`config.mk`:
```
export PLATFORM = ihp-sg13g2
export DESIGN_NAME = cond_unit
export DESIGN_NICKNAME = d
export VERILOG_FILES = /design/src/rtl/cond_unit_pkg.sv /design/src/rtl/cond_unit_cond_check.sv /design/src/rtl/cond_unit.sv
export SDC_FILE = /design/constraint.sdc
export NUM_CORES = 1
export LEC_CHECK = 0
export BUFFER_PORTS_ARGS = -buffer_cell sg13g2_buf_2
export CAP_MARGIN = 15
export CORE_AREA = 18 18 81 84
export DETAILED_ROUTE_END_ITERATION = 8
export DIE_AREA = 0 0 99 102
export GPL_ROUTABILITY_DRIVEN = 0
export PLACE_DENSITY = 0.5
export SKIP_LAST_GASP = 1
export SYNTH_ARGS = -nofsm -noshare
export SYNTH_HDL_FRONTEND = slang
export SYNTH_SLANG_ARGS = --single-unit
```
`constraint.sdc`:
```
create_clock -name clk -period 1.15 [get_ports clk]
set_input_delay 0.1725 -clock clk [delete_from_list [all_inputs] [get_ports clk]]
set_output_delay 0.1725 -clock clk [all_outputs]
set_load 0.01 [all_outputs]
```
`src/rtl/cond_unit_pkg.sv`:
```
// Shared constants for the condition/flag stage: ARM condition codes and
// NZCV bit positions within the flag register.
package cond_unit_pkg;

  localparam logic [3:0] COND_EQ = 4'h0;
  localparam logic [3:0] COND_NE = 4'h1;
  localparam logic [3:0] COND_CS = 4'h2;
  localparam logic [3:0] COND_CC = 4'h3;
  localparam logic [3:0] COND_MI = 4'h4;
  localparam logic [3:0] COND_PL = 4'h5;
  localparam logic [3:0] COND_VS = 4'h6;
  localparam logic [3:0] COND_VC = 4'h7;
  localparam logic [3:0] COND_HI = 4'h8;
  localparam logic [3:0] COND_LS = 4'h9;
  localparam logic [3:0] COND_GE = 4'hA;
  localparam logic [3:0] COND_LT = 4'hB;
  localparam logic [3:0] COND_GT = 4'hC;
  localparam logic [3:0] COND_LE = 4'hD;
  localparam logic [3:0] COND_AL = 4'hE;
  localparam logic [3:0] COND_NV = 4'hF;

  localparam int FLAG_N = 3;
  localparam int FLAG_Z = 2;
  localparam int FLAG_C = 1;
  localparam int FLAG_V = 0;

endpackage

```
`src/rtl/cond_unit_cond_check.sv`:
```
// Purely combinational ARM condition evaluator: (cond, flags) -> condex.
module cond_check
  import cond_unit_pkg::*;
(
  input  logic [3:0] cond,
  input  logic [3:0] flags,
  output logic       condex
);

  logic n, z, c, v;

  assign n = flags[FLAG_N];
  assign z = flags[FLAG_Z];
  assign c = flags[FLAG_C];
  assign v = flags[FLAG_V];

  // NOTE: every path assigns condex (default arm included), so no latch is inferred.
  always_comb begin
    case (cond)
      COND_EQ: condex = z;
      COND_NE: condex = ~z;
      COND_CS: condex = c;
      COND_CC: condex = ~c;
      COND_MI: condex = n;
      COND_PL: condex = ~n;
      COND_VS: condex = v;
      COND_VC: condex = ~v;
      COND_HI: condex = c & ~z;
      COND_LS: condex = ~c | z;
      COND_GE: condex = (n == v);
      COND_LT: condex = (n != v);
      COND_GT: condex = ~z & (n == v);
      COND_LE: condex = z | (n != v);
      default: condex = 1'b1;  // AL and the unconditional space
    endcase
  end

endmodule

```
`src/rtl/cond_unit.sv`:
```
// Condition/flag stage after the ALU: NZCV register, condition capture and
// write-enable gating. Define COND_FAILCNT_EN to add the FailCount counter.
module cond_unit
  import cond_unit_pkg::*;
#(
  parameter int CNT_W = 16
) (
  input  logic             clk,
  input  logic             reset,
  input  logic [3:0]       Cond,
  input  logic [3:0]       ALUFlags,
  input  logic [1:0]       FlagW,
  input  logic             CondEval,
  input  logic             PCS,
  input  logic             NextPC,
  input  logic             RegW,
  input  logic             MemW,
  output logic             PCWrite,
  output logic             RegWrite,
  output logic             MemWrite,
  output logic [3:0]       Flags,
  output logic             CondExR
`ifdef COND_FAILCNT_EN
  ,
  output logic [CNT_W-1:0] FailCount
`endif
);

  logic condex_c;
  logic eval;
  logic ce;

  cond_check u_cond_check (
    .cond   (Cond),
    .flags  (Flags),
    .condex (condex_c)
  );

  // The strobe is ignored while reset is held so gated writes stay low.
  assign eval = CondEval & reset;
  assign ce   = eval ? condex_c : CondExR;

  assign PCWrite  = (PCS & ce) | NextPC;
  assign RegWrite = RegW & ce;
  assign MemWrite = MemW & ce;

  // NOTE: sequential state uses non-blocking assignments so every register
  // samples pre-edge values (condex_c sees the old Flags on a same-cycle write).
  always_ff @(posedge clk or negedge reset) begin
    if (!reset) begin
      Flags   <= 4'b0000;
      CondExR <= 1'b0;
    end else begin
      if (CondEval) CondExR <= condex_c;
      if (FlagW[1] & ce) Flags[FLAG_N:FLAG_Z] <= ALUFlags[FLAG_N:FLAG_Z];
      if (FlagW[0] & ce) Flags[FLAG_C:FLAG_V] <= ALUFlags[FLAG_C:FLAG_V];
    end
  end

`ifdef COND_FAILCNT_EN
  logic [CNT_W-1:0] fail_cnt;

  always_ff @(posedge clk or negedge reset) begin
    if (!reset) begin
      fail_cnt <= '0;
    end else if (CondEval && !condex_c && (fail_cnt != '1)) begin
      fail_cnt <= fail_cnt + 1'b1;
    end
  end

  assign FailCount = fail_cnt;
`else
  logic unused_cnt_w;
  assign unused_cnt_w = |CNT_W;
`endif

endmodule

```
* Yosys cells after proc, flatten, opt, wreduce, memory -nomap -nowiden
Index checks and enable logic that the tools add are counted.
** Word-level totals
- Flip-flop bits (word level) :: 5
- Latch bits :: 0
- Bits in writable memories :: 0
- ROM bits :: 0
- Input port bits :: 17
- Output and inout bits :: 8
- Memories :: 0
** Cells by class
- $add $sub $neg :: 0
- Multipliers :: 0
- Divide/modulo/power cells :: 0
- Magnitude comparators :: 0
- Equal/unequal tests :: 15
- Shift operators :: 0
- Multiplexer cells :: 2
- Bitwise logic cells :: 15
- Reductions and logical operators :: 1
** Operators by type and width (number)
- 4-bit == test, second input constant :: 6
- 4-bit by 3-bit == test with 1-bit output, second input constant :: 4
- 1-bit one-hot mux with 14 select lines :: 1
- 1-bit AND :: 8
- 4-bit by 2-bit == test with 1-bit output, second input constant :: 2
- 4-bit by 1-bit == test with 1-bit output, second input constant :: 1
- 4-bit logical NOT :: 1
- 1-bit NOT :: 4
- 1-bit OR :: 3
- 1-bit == test :: 1
- 1-bit 2-to-1 mux :: 1
- 1-bit inequality test :: 1

* Longest topological paths before layout
Gate-level depths: netlist of run 1.
- Word-level depth :: 6
- Mapped depth :: 7

* Modules after synthesis
From an unflattened synthesis of run 1, not the netlist that was laid out.
** Unflattened totals
- Cell total of the unflattened synthesis :: 45
- Area total of the unflattened synthesis :: 753.0 sq um
** Modules (own cells, without submodules)
- cond_unit :: times used 1, cells each 21, area an instance 468.1 sq um, sequential area each 244.9 sq um
- cond_check :: times used 1, cells each 24, area an instance 284.9 sq um, sequential area each 0.0 sq um

* Worst setup path before layout of run 1
Ideal clock, no wire load.
- Path type :: reg2out
- Start :: reg Flags[0]
- End :: out PCWrite
- Arrival :: 1.100 ns
- Required time :: 0.978 ns
- Setup slack :: -0.123 ns
- Stages on the path, launching flop included :: 7
- Path buffers :: 0
- Cell sequence :: dfrbpq_1 -> xor2_1 -> or4_2 -> nand4_1 -> a221oi_1 -> o21ai_1 -> a21o_1
** Between the ends
- Longest elaborated chain between the ends :: 6
- Elaborated cells between the ends (all ways) :: 9
- Those cells by class :: 2 x eq/ne; 2 x mux; 5 x bitwise
** Ends and longest elaborated chain
- from (decl) :: RTL line cond_unit.sv:21 : output logic [3:0] Flags,
- from (signal, indexed assignment) :: RTL line cond_unit.sv:55 : if (FlagW[1] & ce) Flags[FLAG_N:FLAG_Z] <= ALUFlags[FLAG_N:FLAG_Z];
- from (signal, indexed assignment) :: RTL line cond_unit.sv:56 : if (FlagW[0] & ce) Flags[FLAG_C:FLAG_V] <= ALUFlags[FLAG_C:FLAG_V];
- 1-bit inequality test or 1-bit == test (tied branches)
- 1-bit OR or 1-bit AND (tied branches) :: RTL line cond_unit_cond_check.sv:33, cond_unit_cond_check.sv:32
- 1-bit one-hot mux with 14 select lines (*) :: RTL line cond_unit_cond_check.sv:19 : case (cond)
- 1-bit 2-to-1 mux (*) :: RTL line cond_unit.sv:41 : assign ce = eval ? condex_c : CondExR;
- 1-bit AND (*) :: RTL line cond_unit.sv:43 : assign PCWrite = (PCS & ce) | NextPC;
- 1-bit OR (*) :: RTL line cond_unit.sv:43
- to (decl) :: RTL line cond_unit.sv:18 : output logic PCWrite,
Every way passes the cells marked *; elsewhere a longest branch is shown, timed or not.

* Worst setup path after layout of run 1
Ends and elaborated chain as after synthesis.

==> metrics.txt, run 1 <==
I/O Buffers=24; fill count=295; total routed wirelength=~1900 µm; net switching power=between 200 and 250 µW; Final Core Density=27.5%; CP endpoint kind=output pin; IO Pins=25; failing checks=negative setup slack; Root Driver=buf_2; Crit Path Category=register to output pin; Power Dens Cells=approximately 710 nW/µm²; WHS=0.197 ns; Max Fclk=roughly 700 MHz; area leader, netlist=dfrbpq_1; non-filler instance count after layout=a little over 90; global route overflow=0; routed len/inst=a little over 20 µm; hold crit path type=input pin to register; Post-DRT Antenna Nets=0; Clock transition at path regs=approximately 0.030 ns; Critical Path RT=between 0.9 and 1 ns; Ant. Diodes=0; initial core utilization=about a fifth; Layout area overhead=45.9%; YS warnings=1; syn avg cell area=roughly 15 µm²; site row count=17; Cells after DPL=86; Post-CTS Hold Fix Bufs=0; Longest Clk Path Bufs=2; Post-Syn Instances=51; DR iter-0 viols=41; Slew Limit Fails=0; Tmin final=1.41 ns; total track usage=under 10%; Fin Clk Skew=~0.0013 ns; Final WS setup=-0.265 ns; combinational cell fraction of total power=a little over two fifths; status=finished with violations; post-synthesis mux area share=12.0%; setup repair after global routing missed its margin=true; worst-case vdd ir drop=between 0.005 and 0.006 V; main combinational cell family by area after synthesis=simple AND/OR/NAND/NOR gates; CP Launch Type=register; vias post-DR=between 400 and 500; worst-path fanout max=5; vias in the first global route=535; final net count=around 110; post-synthesis sequential area ratio=between 30 and 40%; Synth area leaders=dfrbpq_1 (32%), mux2_1 (12%), nand4_1 (7.2%); first-pass GRT wire length=3070 µm; Die W=99 µm; Synth top area share=32.5%; die area=10100 µm²; clock power share=around an eighth; xor and xnor area share after synthesis=5.77%; Final Hold Fails=0; initial antenna violation count=0; Slew @ Worst Pin=just under 0.2 ns; max-fanout violation count=0; share of layout cells above drive strength 1=between 30% and 40%; dpl hpwl=~1600 µm; tap cells=0; Post-Syn Nets=68; Setup-failing EPs final=8; max_cap viols=0; CTS H-tree lvls=1; Initial DRT Pass Iterations=2; Slew headroom=92.3%; CP arrival=1.24 ns; Sw Share=between 20% and 30%; Netlist cell types=22; Remaining DRCs=0; cell-internal power=about 550 µW; complex-gate fraction of the synthesized area=about an eighth; core area=approximately 4000 µm²; Pleak=between 150 and 200 nW; Cell Area, Synth=755 µm²; vias per cell=about 5.3; fin crit share=123%; CTS buffer count=3; Seq cells post-synth=5; Clk Latency, worst-skew pair=about 0.14 ns; Sink Count=5; register share of total power=a little under half; largest net degree at the start of global routing=9; Die Y=slightly above 100 µm; CTS tree=done; Simple-Gate Fraction of Synth Area=between 30 and 40%
[critical path, stage by stage (launching register included)]
cell	delay [ns]
dfrbpq_2	0.19
buf_2	0.10
xor2_1	0.10
o21ai_1	0.09
o21ai_1	0.06
a221oi_1	0.21
o21ai_1	0.14
a21o_1	0.13
buf_2	0.08
[cell usage in the layout (no fill, tap or decap), types with 2 or more instances in the layout]
cell type	synthesis	layout
dfrbpq_2	0	2
and2_1	3	3
buf_2	0	31
nor2b_1	3	3
mux2_1	5	5
inv_1	3	4
dfrbpq_1	5	3
o21ai_1	5	5
nand4_1	5	5
xor2_1	2	2
nand2_1	4	4
nand3_1	4	4
buf_1	0	11
[power groups by stage]
stage / clock network (mW) / logic, mW / registers, mW
2_1_floorplan: 0 / 0.153 / 0.371
3_3_place_gp: 0 / 0.312 / 0.358
3_5_place_dp: 0 / 0.314 / 0.356
4_1_cts: 0.0965 / 0.326 / 0.354
5_1_grt: 0.106 / 0.366 / 0.360
6_report: 0.0942 / 0.331 / 0.352
[timing repair]
action / CTS / global route
cloned: 0 / 0
endpoints found under the setup margin: 7 / 8
setup buffers: 3 / 2
gates resized for setup: 1 / 1
pin swaps: 3 / 4
hold endpoints to repair: 0 / 0
[sequential cells by signal, summed over array words and instances (netlist names)]
name / flops
Flags: 4
CondExR: 1
[area by class of cell]
type	instances	area (µm²)	area share (%)
multi-input combinational	42	470	42.7
timing repair buffer	39	334	30.3
sequential	5	249	22.6
clock buffer	3	27.2	2.47
inverter	3	16.3	1.48
clock inverter	1	5.44	0.494
[final timing paths]
| kind | from | end | slack [ns] | depth (start not counted) |
|---|---|---|---|---|
| hold reg to reg | CondExR | CondExR | 0.34 | 2 |
| min in group asynchronous | reset | Flags[0] | 0.22 | 1 |
| setup / recovery | Flags[0] | PCWrite | -0.26 | 8 |
| hold / removal | CondEval | CondExR | 0.20 | 2 |
| max in group asynchronous | reset | Flags[2] | 0.76 | 2 |
| setup reg to reg | Flags[3] | Flags[1] | -0.18 | 8 |
[logic make-up (layout without fill, tap and decap cells)]
kind of cell,after synthesis,count (layout)
DFF,5,5
xor gates and xnor gates,3,3
AOI/OAI and AO/OA,9,9
muxes,5,5
and+or+nand+nor,25,25
buffers and inverters,4,46
[Yosys cell counts (all sizes together)]
master,n
nand3b,1
mux2,5
buf,1
dfrbpq,5
or2,1
nand3,4
and2,3
nor3,1
nand4,5
a22oi,1
xnor2,1
nor2b,3
nor2,1
a21o,1
o21ai,5
a21oi,1
or4,2
nand2,4
a221oi,1
xor2,2
inv,3
[through the flow]
stage | setup TNS [ns] | power [mW] | cell area (µm²) | worst slack, ns
3_3_place_gp | -0.969 | 0.670 | 1050 | -0.158
2_1_floorplan | -0.162 | 0.523 | 758 | -0.0312
6_report | -1.48 | 0.777 | 1100 | -0.265
4_1_cts | -1.46 | 0.776 | 1090 | -0.267
3_5_place_dp | -1.05 | 0.670 | 1050 | -0.156
5_1_grt | -2.66 | 0.833 | 1100 | -0.431
[layer usage]
| layer | up-vias | track usage, % | wire length [µm] | part of all wire, % |
|---|---|---|---|---|
| Metal1 | 275 | - | - | - |
| Metal2 | 214 | 5.41 | 728 | 39 |
| Metal3 | 0 | 5.95 | 1160 | 61 |
| Metal4 | 0 | 0 | 0 | 0 |
| Metal5 | - | 0 | 0 | 0 |
No activity file was read; power rests on OpenSTA's default activity.
==> run 2: changes to the inputs <==
Settings changed: CTS_CLUSTER_SIZE set to 6, PLACE_DENSITY 0.5 to 0.39.
==> run 2 against run 1 <==
Against the previous run:
- the flow still finishes with violations (negative setup slack)
- clock power increased by 9%
- via count increased by 2.7%
- clock skew increased by 0.0022 ns
- count of clock-buffer cells in the layout unchanged
- sequential share of layout area decreased by 0.58 points
- utilization increased by 0.72 points
==> metrics.txt, run 2 (synthesis gave the netlist of run 1 again) <==
critical path's most frequent cell=nand4_1; Sink Count=5 (unchanged); worst-path cell chain=xor2_1 -> buf_1 -> nand4_1 -> nand4_1 -> a221oi_1 -> o21ai_1 -> a21o_1 -> buf_2; Worst Setup EP=PCWrite; Die Y=102 µm (unchanged); Fin Clk Skew=0.00347 ns (+0.00221 ns); non-filler instance count after layout=93 (unchanged); status=finished with violations; Crit Path Category=register to output pin; largest net degree at the start of global routing=9 (unchanged); vias per cell=5.40 (+2.7%); Critical Path Source=Flags[3]; cell-internal power=560 µW (+1.5%); Remaining DRCs=0 (unchanged); DR iter-0 viols=38 (-7.3%); worst-case vdd ir drop=0.00354 V (-31%); total routed wirelength=2160 µm (+14%); Cells after DPL=89 (+3.5%); initial core utilization=18.8% (unchanged); failing checks=negative setup slack; commonest non-fill, non-tap cells in the layout=buf_2 (29), buf_1 (11), o21ai_1 (5), nand4_1 (5), mux2_1 (5); net switching power=237 µW (+5.1%); Root Driver=buf_2; share of layout cells above drive strength 1=36.6% (unchanged); tap cells=0 (unchanged); total track usage=3.31% (+0.44 points); Slew Limit Fails=0 (unchanged); global route overflow=0 (unchanged); fin crit share=124% (+0.81 points); register share of total power=44.2% (-1.1 points); CP max stage delay=0.22 ns (about the same); IO Pins=25 (unchanged); Initial DRT Pass Iterations=2 (unchanged); FF-to-FF path depth=7 (-1); slowest CP cell=a221oi_1; CTS tree=done; fill count=290 (-1.7%); worst-path fanout max=3 (-2); final net count=111 (unchanged); pre-CTS setup slack=-0.177 ns (-0.0203 ns); Pleak=183 nW (-0.73%); CTS buffer count=3 (unchanged); Final WS setup=-0.274 ns (-0.00934 ns); clock power share=12.9% (+0.8 points); die area=10100 µm² (unchanged); first-pass GRT wire length=3520 µm (+15%); most common cell after layout, fill and taps aside=buf_2; WHS=0.197 ns (+0.000326 ns); Setup-failing EPs final=7 (-1); total negative slack=-1.35 ns (+0.130 ns); initial antenna violation count=0 (unchanged); max FFs per register=4 (unchanged); Min-Delay Startpoint=CondEval; Clk Latency, worst-skew pair=0.15 ns (about the same); vias post-DR=502 (+2.7%); dpl hpwl=1820 µm (+11%); max_cap viols=0 (unchanged); Max Fclk=702 MHz (-0.66%); I/O Buffers=24 (unchanged); CP endpoint kind=output pin; setup repair after global routing missed its margin=true; site row count=17 (unchanged); Post-CTS Hold Fix Bufs=0 (unchanged); CP arrival=1.25 ns (about the same); vias in the first global route=560 (+4.7%); hold crit path type=input pin to register; core area=4010 µm² (unchanged); Ant. Diodes=0 (unchanged); reg2reg setup slack=-0.15 ns (+0.03 ns); CP Launch Type=register; Layout area overhead=49.8%; Clock transition at path regs=0.04 ns (about the same); Post-DRT Antenna Nets=0 (unchanged); Longest Clk Path Bufs=2 (unchanged); Power Dens Cells=705 nW/µm² (about the same); Final Core Density=28.2% (+0.72 points); Sw Share=29.7% (+0.71 points); worst flop-to-flop path startpoint=Flags[3]; CTS H-tree lvls=1 (unchanged); CTS resizes=0 (-1); Slew headroom=92.2% (about the same); Die W=99 µm (unchanged); routed len/inst=23.2 µm (+14%); Largest regs=Flags x4, CondExR x1; Tmin final=1.42 ns (+0.00934 ns); Most flops, register=Flags; Slew @ Worst Pin=0.195 ns (+0.00130 ns); Critical Path RT=0.98 ns (about the same); max-fanout violation count=0 (unchanged); Final Hold Fails=0 (unchanged); Critical R2R Capture=Flags[1]; combinational cell fraction of total power=42.9% (+0.3 points)
-- run 2: cell count changes in the layout (fill, tap and decap cells not counted) --
cell   change
buf_8      +2
buf_2      -2
-- run 2: final cells by class --
type                    count  area, µm²  area share [%]
multi-input cells          42        470            41.6
inverters                   3       16.3            1.44
repair buffers             39        363            32.1
clock buffers               3       27.2            2.41
clock inverters             1       5.44           0.482
flip-flops and latches      5        249            22.0
-- run 2: power by group through the flow --
| stage | Clock (mW) | Combinational (mW) | Sequential [mW] |
|---|---|---|---|
| 2_1_floorplan | 0 | 0.153 | 0.371 |
| 3_3_place_gp | 0 | 0.348 | 0.360 |
| 3_5_place_dp | 0 | 0.347 | 0.356 |
| 4_1_cts | 0.108 | 0.349 | 0.353 |
| 5_1_grt | 0.120 | 0.385 | 0.357 |
| 6_report | 0.103 | 0.342 | 0.352 |
-- run 2: what timing repair did --
action,in CTS,in global routing
setup buffers,0,0
setup endpoints to repair,7,8
pin swaps,0,2
endpoints found under the hold margin,0,0
-- run 2: metrics by stage --
stage / total power [mW] / cell area, µm²
2_1_floorplan: 0.523 / 758
3_3_place_gp: 0.708 / 1100
3_5_place_dp: 0.702 / 1100
4_1_cts: 0.810 / 1130
5_1_grt: 0.862 / 1130
6_report: 0.797 / 1130
-- run 2: layer usage --
layer   vias to the layer above  global-route usage, %  wire (µm)
Metal2                      228                   6.68        911
Metal3                        0                   6.50       1240
Metal1                      274                      -          -
Metal5                        -                      0          0
Metal4                        0                      0          0
-- run 2: critical path, delay by kind of cell, from the launching register on --
kind,cells,cell delay [ns]
buffers and inverters,2,0.16
and+or+nand+nor,2,0.17
xor gates and xnor gates,1,0.10
DFF,1,0.20
AOI/OAI and AO/OA,3,0.48
-- run 2: how the worst min path moves through the flow --
stage          endpoint  cells past startpoint
2_1_floorplan   CondExR                      1
3_3_place_gp    CondExR                      2
3_5_place_dp    CondExR                      2
4_1_cts         CondExR                      2
5_1_grt         CondExR                      2
6_report        CondExR                      2
==> run 3: changes to the inputs <==
Settings changed: CORE_AREA 18 18 81 84 to 20 20 83 86, DIE_AREA 0 0 99 102 to 0 0 103 106.
==> run 3 against run 2 <==
Against the previous run:
- the flow still finishes with violations (negative setup slack)
- die area grew 8.1%
- cell count grew 3.2%
- design area shrank 0.80%
- wire length grew 5.4%
- clock power shrank 5%
- via count grew 3.6%
- largest cell class unchanged
==> metrics.txt, run 3 (synthesis gave the netlist of run 1 again) <==
FF-to-FF path depth=7 (unchanged); Sink Count=5 (unchanged); Clock transition at path regs=0.04 ns (about the same); Setup-failing EPs final=7 (unchanged); Slew Limit Fails=0 (unchanged); setup repair after global routing missed its margin=true; I/O Buffers=24 (unchanged); global route overflow=0 (unchanged); site row count=16 (-1); total routed wirelength=2270 µm (+5.4%); Post-DRT Antenna Nets=0 (unchanged); CTS resizes=0 (unchanged); IO Pins=25 (unchanged); Min-Delay Startpoint=CondEval; Max Fclk=703 MHz (+0.16%); Longest Clk Path Bufs=2 (unchanged); total negative slack=-1.41 ns (-0.0569 ns); Pleak=169 nW (-7.6%); worst-path fanout max=3 (unchanged); share of layout cells above drive strength 1=34.4% (-2.2 points); max FFs per register=4 (unchanged); CP arrival=1.25 ns (about the same); Slew headroom=92.6% (+0.35 points); Slew @ Worst Pin=0.186 ns (-0.00869 ns); Die Y=106 µm (+3.9%); Root Driver=buf_2; CTS tree=done; worst flop-to-flop path startpoint=Flags[0]; die area=10900 µm² (+8.1%); fin crit share=124% (-0.20 points); CP endpoint kind=output pin; pre-CTS setup slack=-0.219 ns (-0.0427 ns); Most flops, register=Flags; Clk Latency, worst-skew pair=0.14 ns (about the same); commonest non-fill, non-tap cells in the layout=buf_2 (30), buf_1 (15), o21ai_1 (5), nand4_1 (5), mux2_1 (5); worst-case vdd ir drop=0.00841 V (+140%); initial antenna violation count=0 (unchanged); largest net degree at the start of global routing=8 (-1); Hold Crit Depth=2 (unchanged); dpl hpwl=1910 µm (+4.7%); fill count=271 (-6.6%); Tmin final=1.42 ns (-0.00234 ns); vias per cell=5.42 (+0.35%); routed len/inst=23.7 µm (+2.1%); Critical Path RT=0.98 ns (about the same); Power Dens Cells=704 nW/µm² (-0.16%); max-fanout violation count=0 (unchanged); vias post-DR=520 (+3.6%); status=finished with violations; hold crit path type=input pin to register; first-pass GRT wire length=3470 µm (-1.4%); Initial DRT Pass Iterations=4 (+2); failing checks=negative setup slack; CP Launch Type=register; Fin Clk Skew=0.000806 ns (-0.00267 ns); Final Hold Fails=0 (unchanged); Layout area overhead=48.6%; tap cells=0 (unchanged); Critical R2R Capture=Flags[2]; core area=3770 µm² (-5.9%); initial core utilization=20.0% (+1.2 points); Worst Hold End=CondExR; Die W=103 µm (+4.0%); vias in the first global route=553 (-1.3%); Largest regs=Flags x4, CondExR x1; final net count=114 (+2.7%); most common cell after layout, fill and taps aside=buf_2; Final WS setup=-0.272 ns (+0.00234 ns); Final Core Density=29.7% (+1.5 points); Ant. Diodes=0 (unchanged); CTS H-tree lvls=1 (unchanged); Remaining DRCs=0 (unchanged); reg2reg setup slack=-0.17 ns (-0.02 ns); total track usage=3.05% (-0.25 points); max_cap viols=0 (unchanged); DR iter-0 viols=42 (+11%); CTS buffer count=3 (unchanged); Crit Path Category=register to output pin
run 3: cell types whose count changed in the layout (fill, tap and decap cells not counted), sizes merged:
cell,change
buf,+3
run 3: worst max-delay path, cell delays in order, from the launching register on:
cell and delay, ns:
dfrbpq_2 0.19, xor2_1 0.12, or4_2 0.12, nand4_1 0.12, a221oi_1 0.21, o21ai_1 0.13, a21o_1 0.13, buf_2 0.08
run 3: cell type report:
cell class                 instances  area, µm²  share of cell area, %
clock buffer                       3       27.2                   2.43
sequential                         5        249                   22.2
multi-input combinational         42        470                   41.9
clock inverter                     1       5.44                  0.485
timing repair buffer              42        354                   31.6
inverter                           3       16.3                   1.46
run 3: worst max-delay path by stage:
stage | from | depth (start not counted) | to
after global routing | Flags[0] | 7 | PCWrite
after detailed placement | Cond[0] | 8 | Flags[2]
after floorplan | Flags[0] | 6 | PCWrite
after CTS | Flags[0] | 7 | PCWrite
final | Flags[3] | 7 | PCWrite
after global placement | Cond[0] | 8 | Flags[3]
run 3: what timing repair did:
action	CTS	global route
setup buffers	3	0
hold buffers	0	0
pin swaps	2	1
setup endpoints to repair	7	8
run 3: through the flow:
| step | power (mW) | std cells | hold slack (ns) | cell area (µm²) |
|---|---|---|---|---|
| floorplan | 0.523 | 51 | 0.244 | 758 |
| global placement | 0.686 | 90 | 0.345 | 1070 |
| detailed placement | 0.690 | 90 | 0.345 | 1070 |
| CTS | 0.803 | 96 | 0.193 | 1120 |
| global route | 0.858 | 96 | 0.193 | 1120 |
| finish | 0.789 | 96 | 0.197 | 1120 |
run 3: layer usage:
layer / share of wire, % / routed length, µm / global-route usage (%) / vias up
Metal2: 47 / 1060 / 6.85 / 231
Metal5: 0 / 0 / 0 / -
Metal3: 52 / 1190 / 5.53 / 8
Metal4: 0.66 / 15 / 0 / 0
Metal1: - / - / - / 281
run 3: where the power goes:
part / total, mW / internal [mW] / switching (mW)
clock: 0.0981 / 0.0537 / 0.0442
combinational: 0.339 / 0.185 / 0.155
sequential: 0.352 / 0.316 / 0.0359
total: 0.789 / 0.555 / 0.235
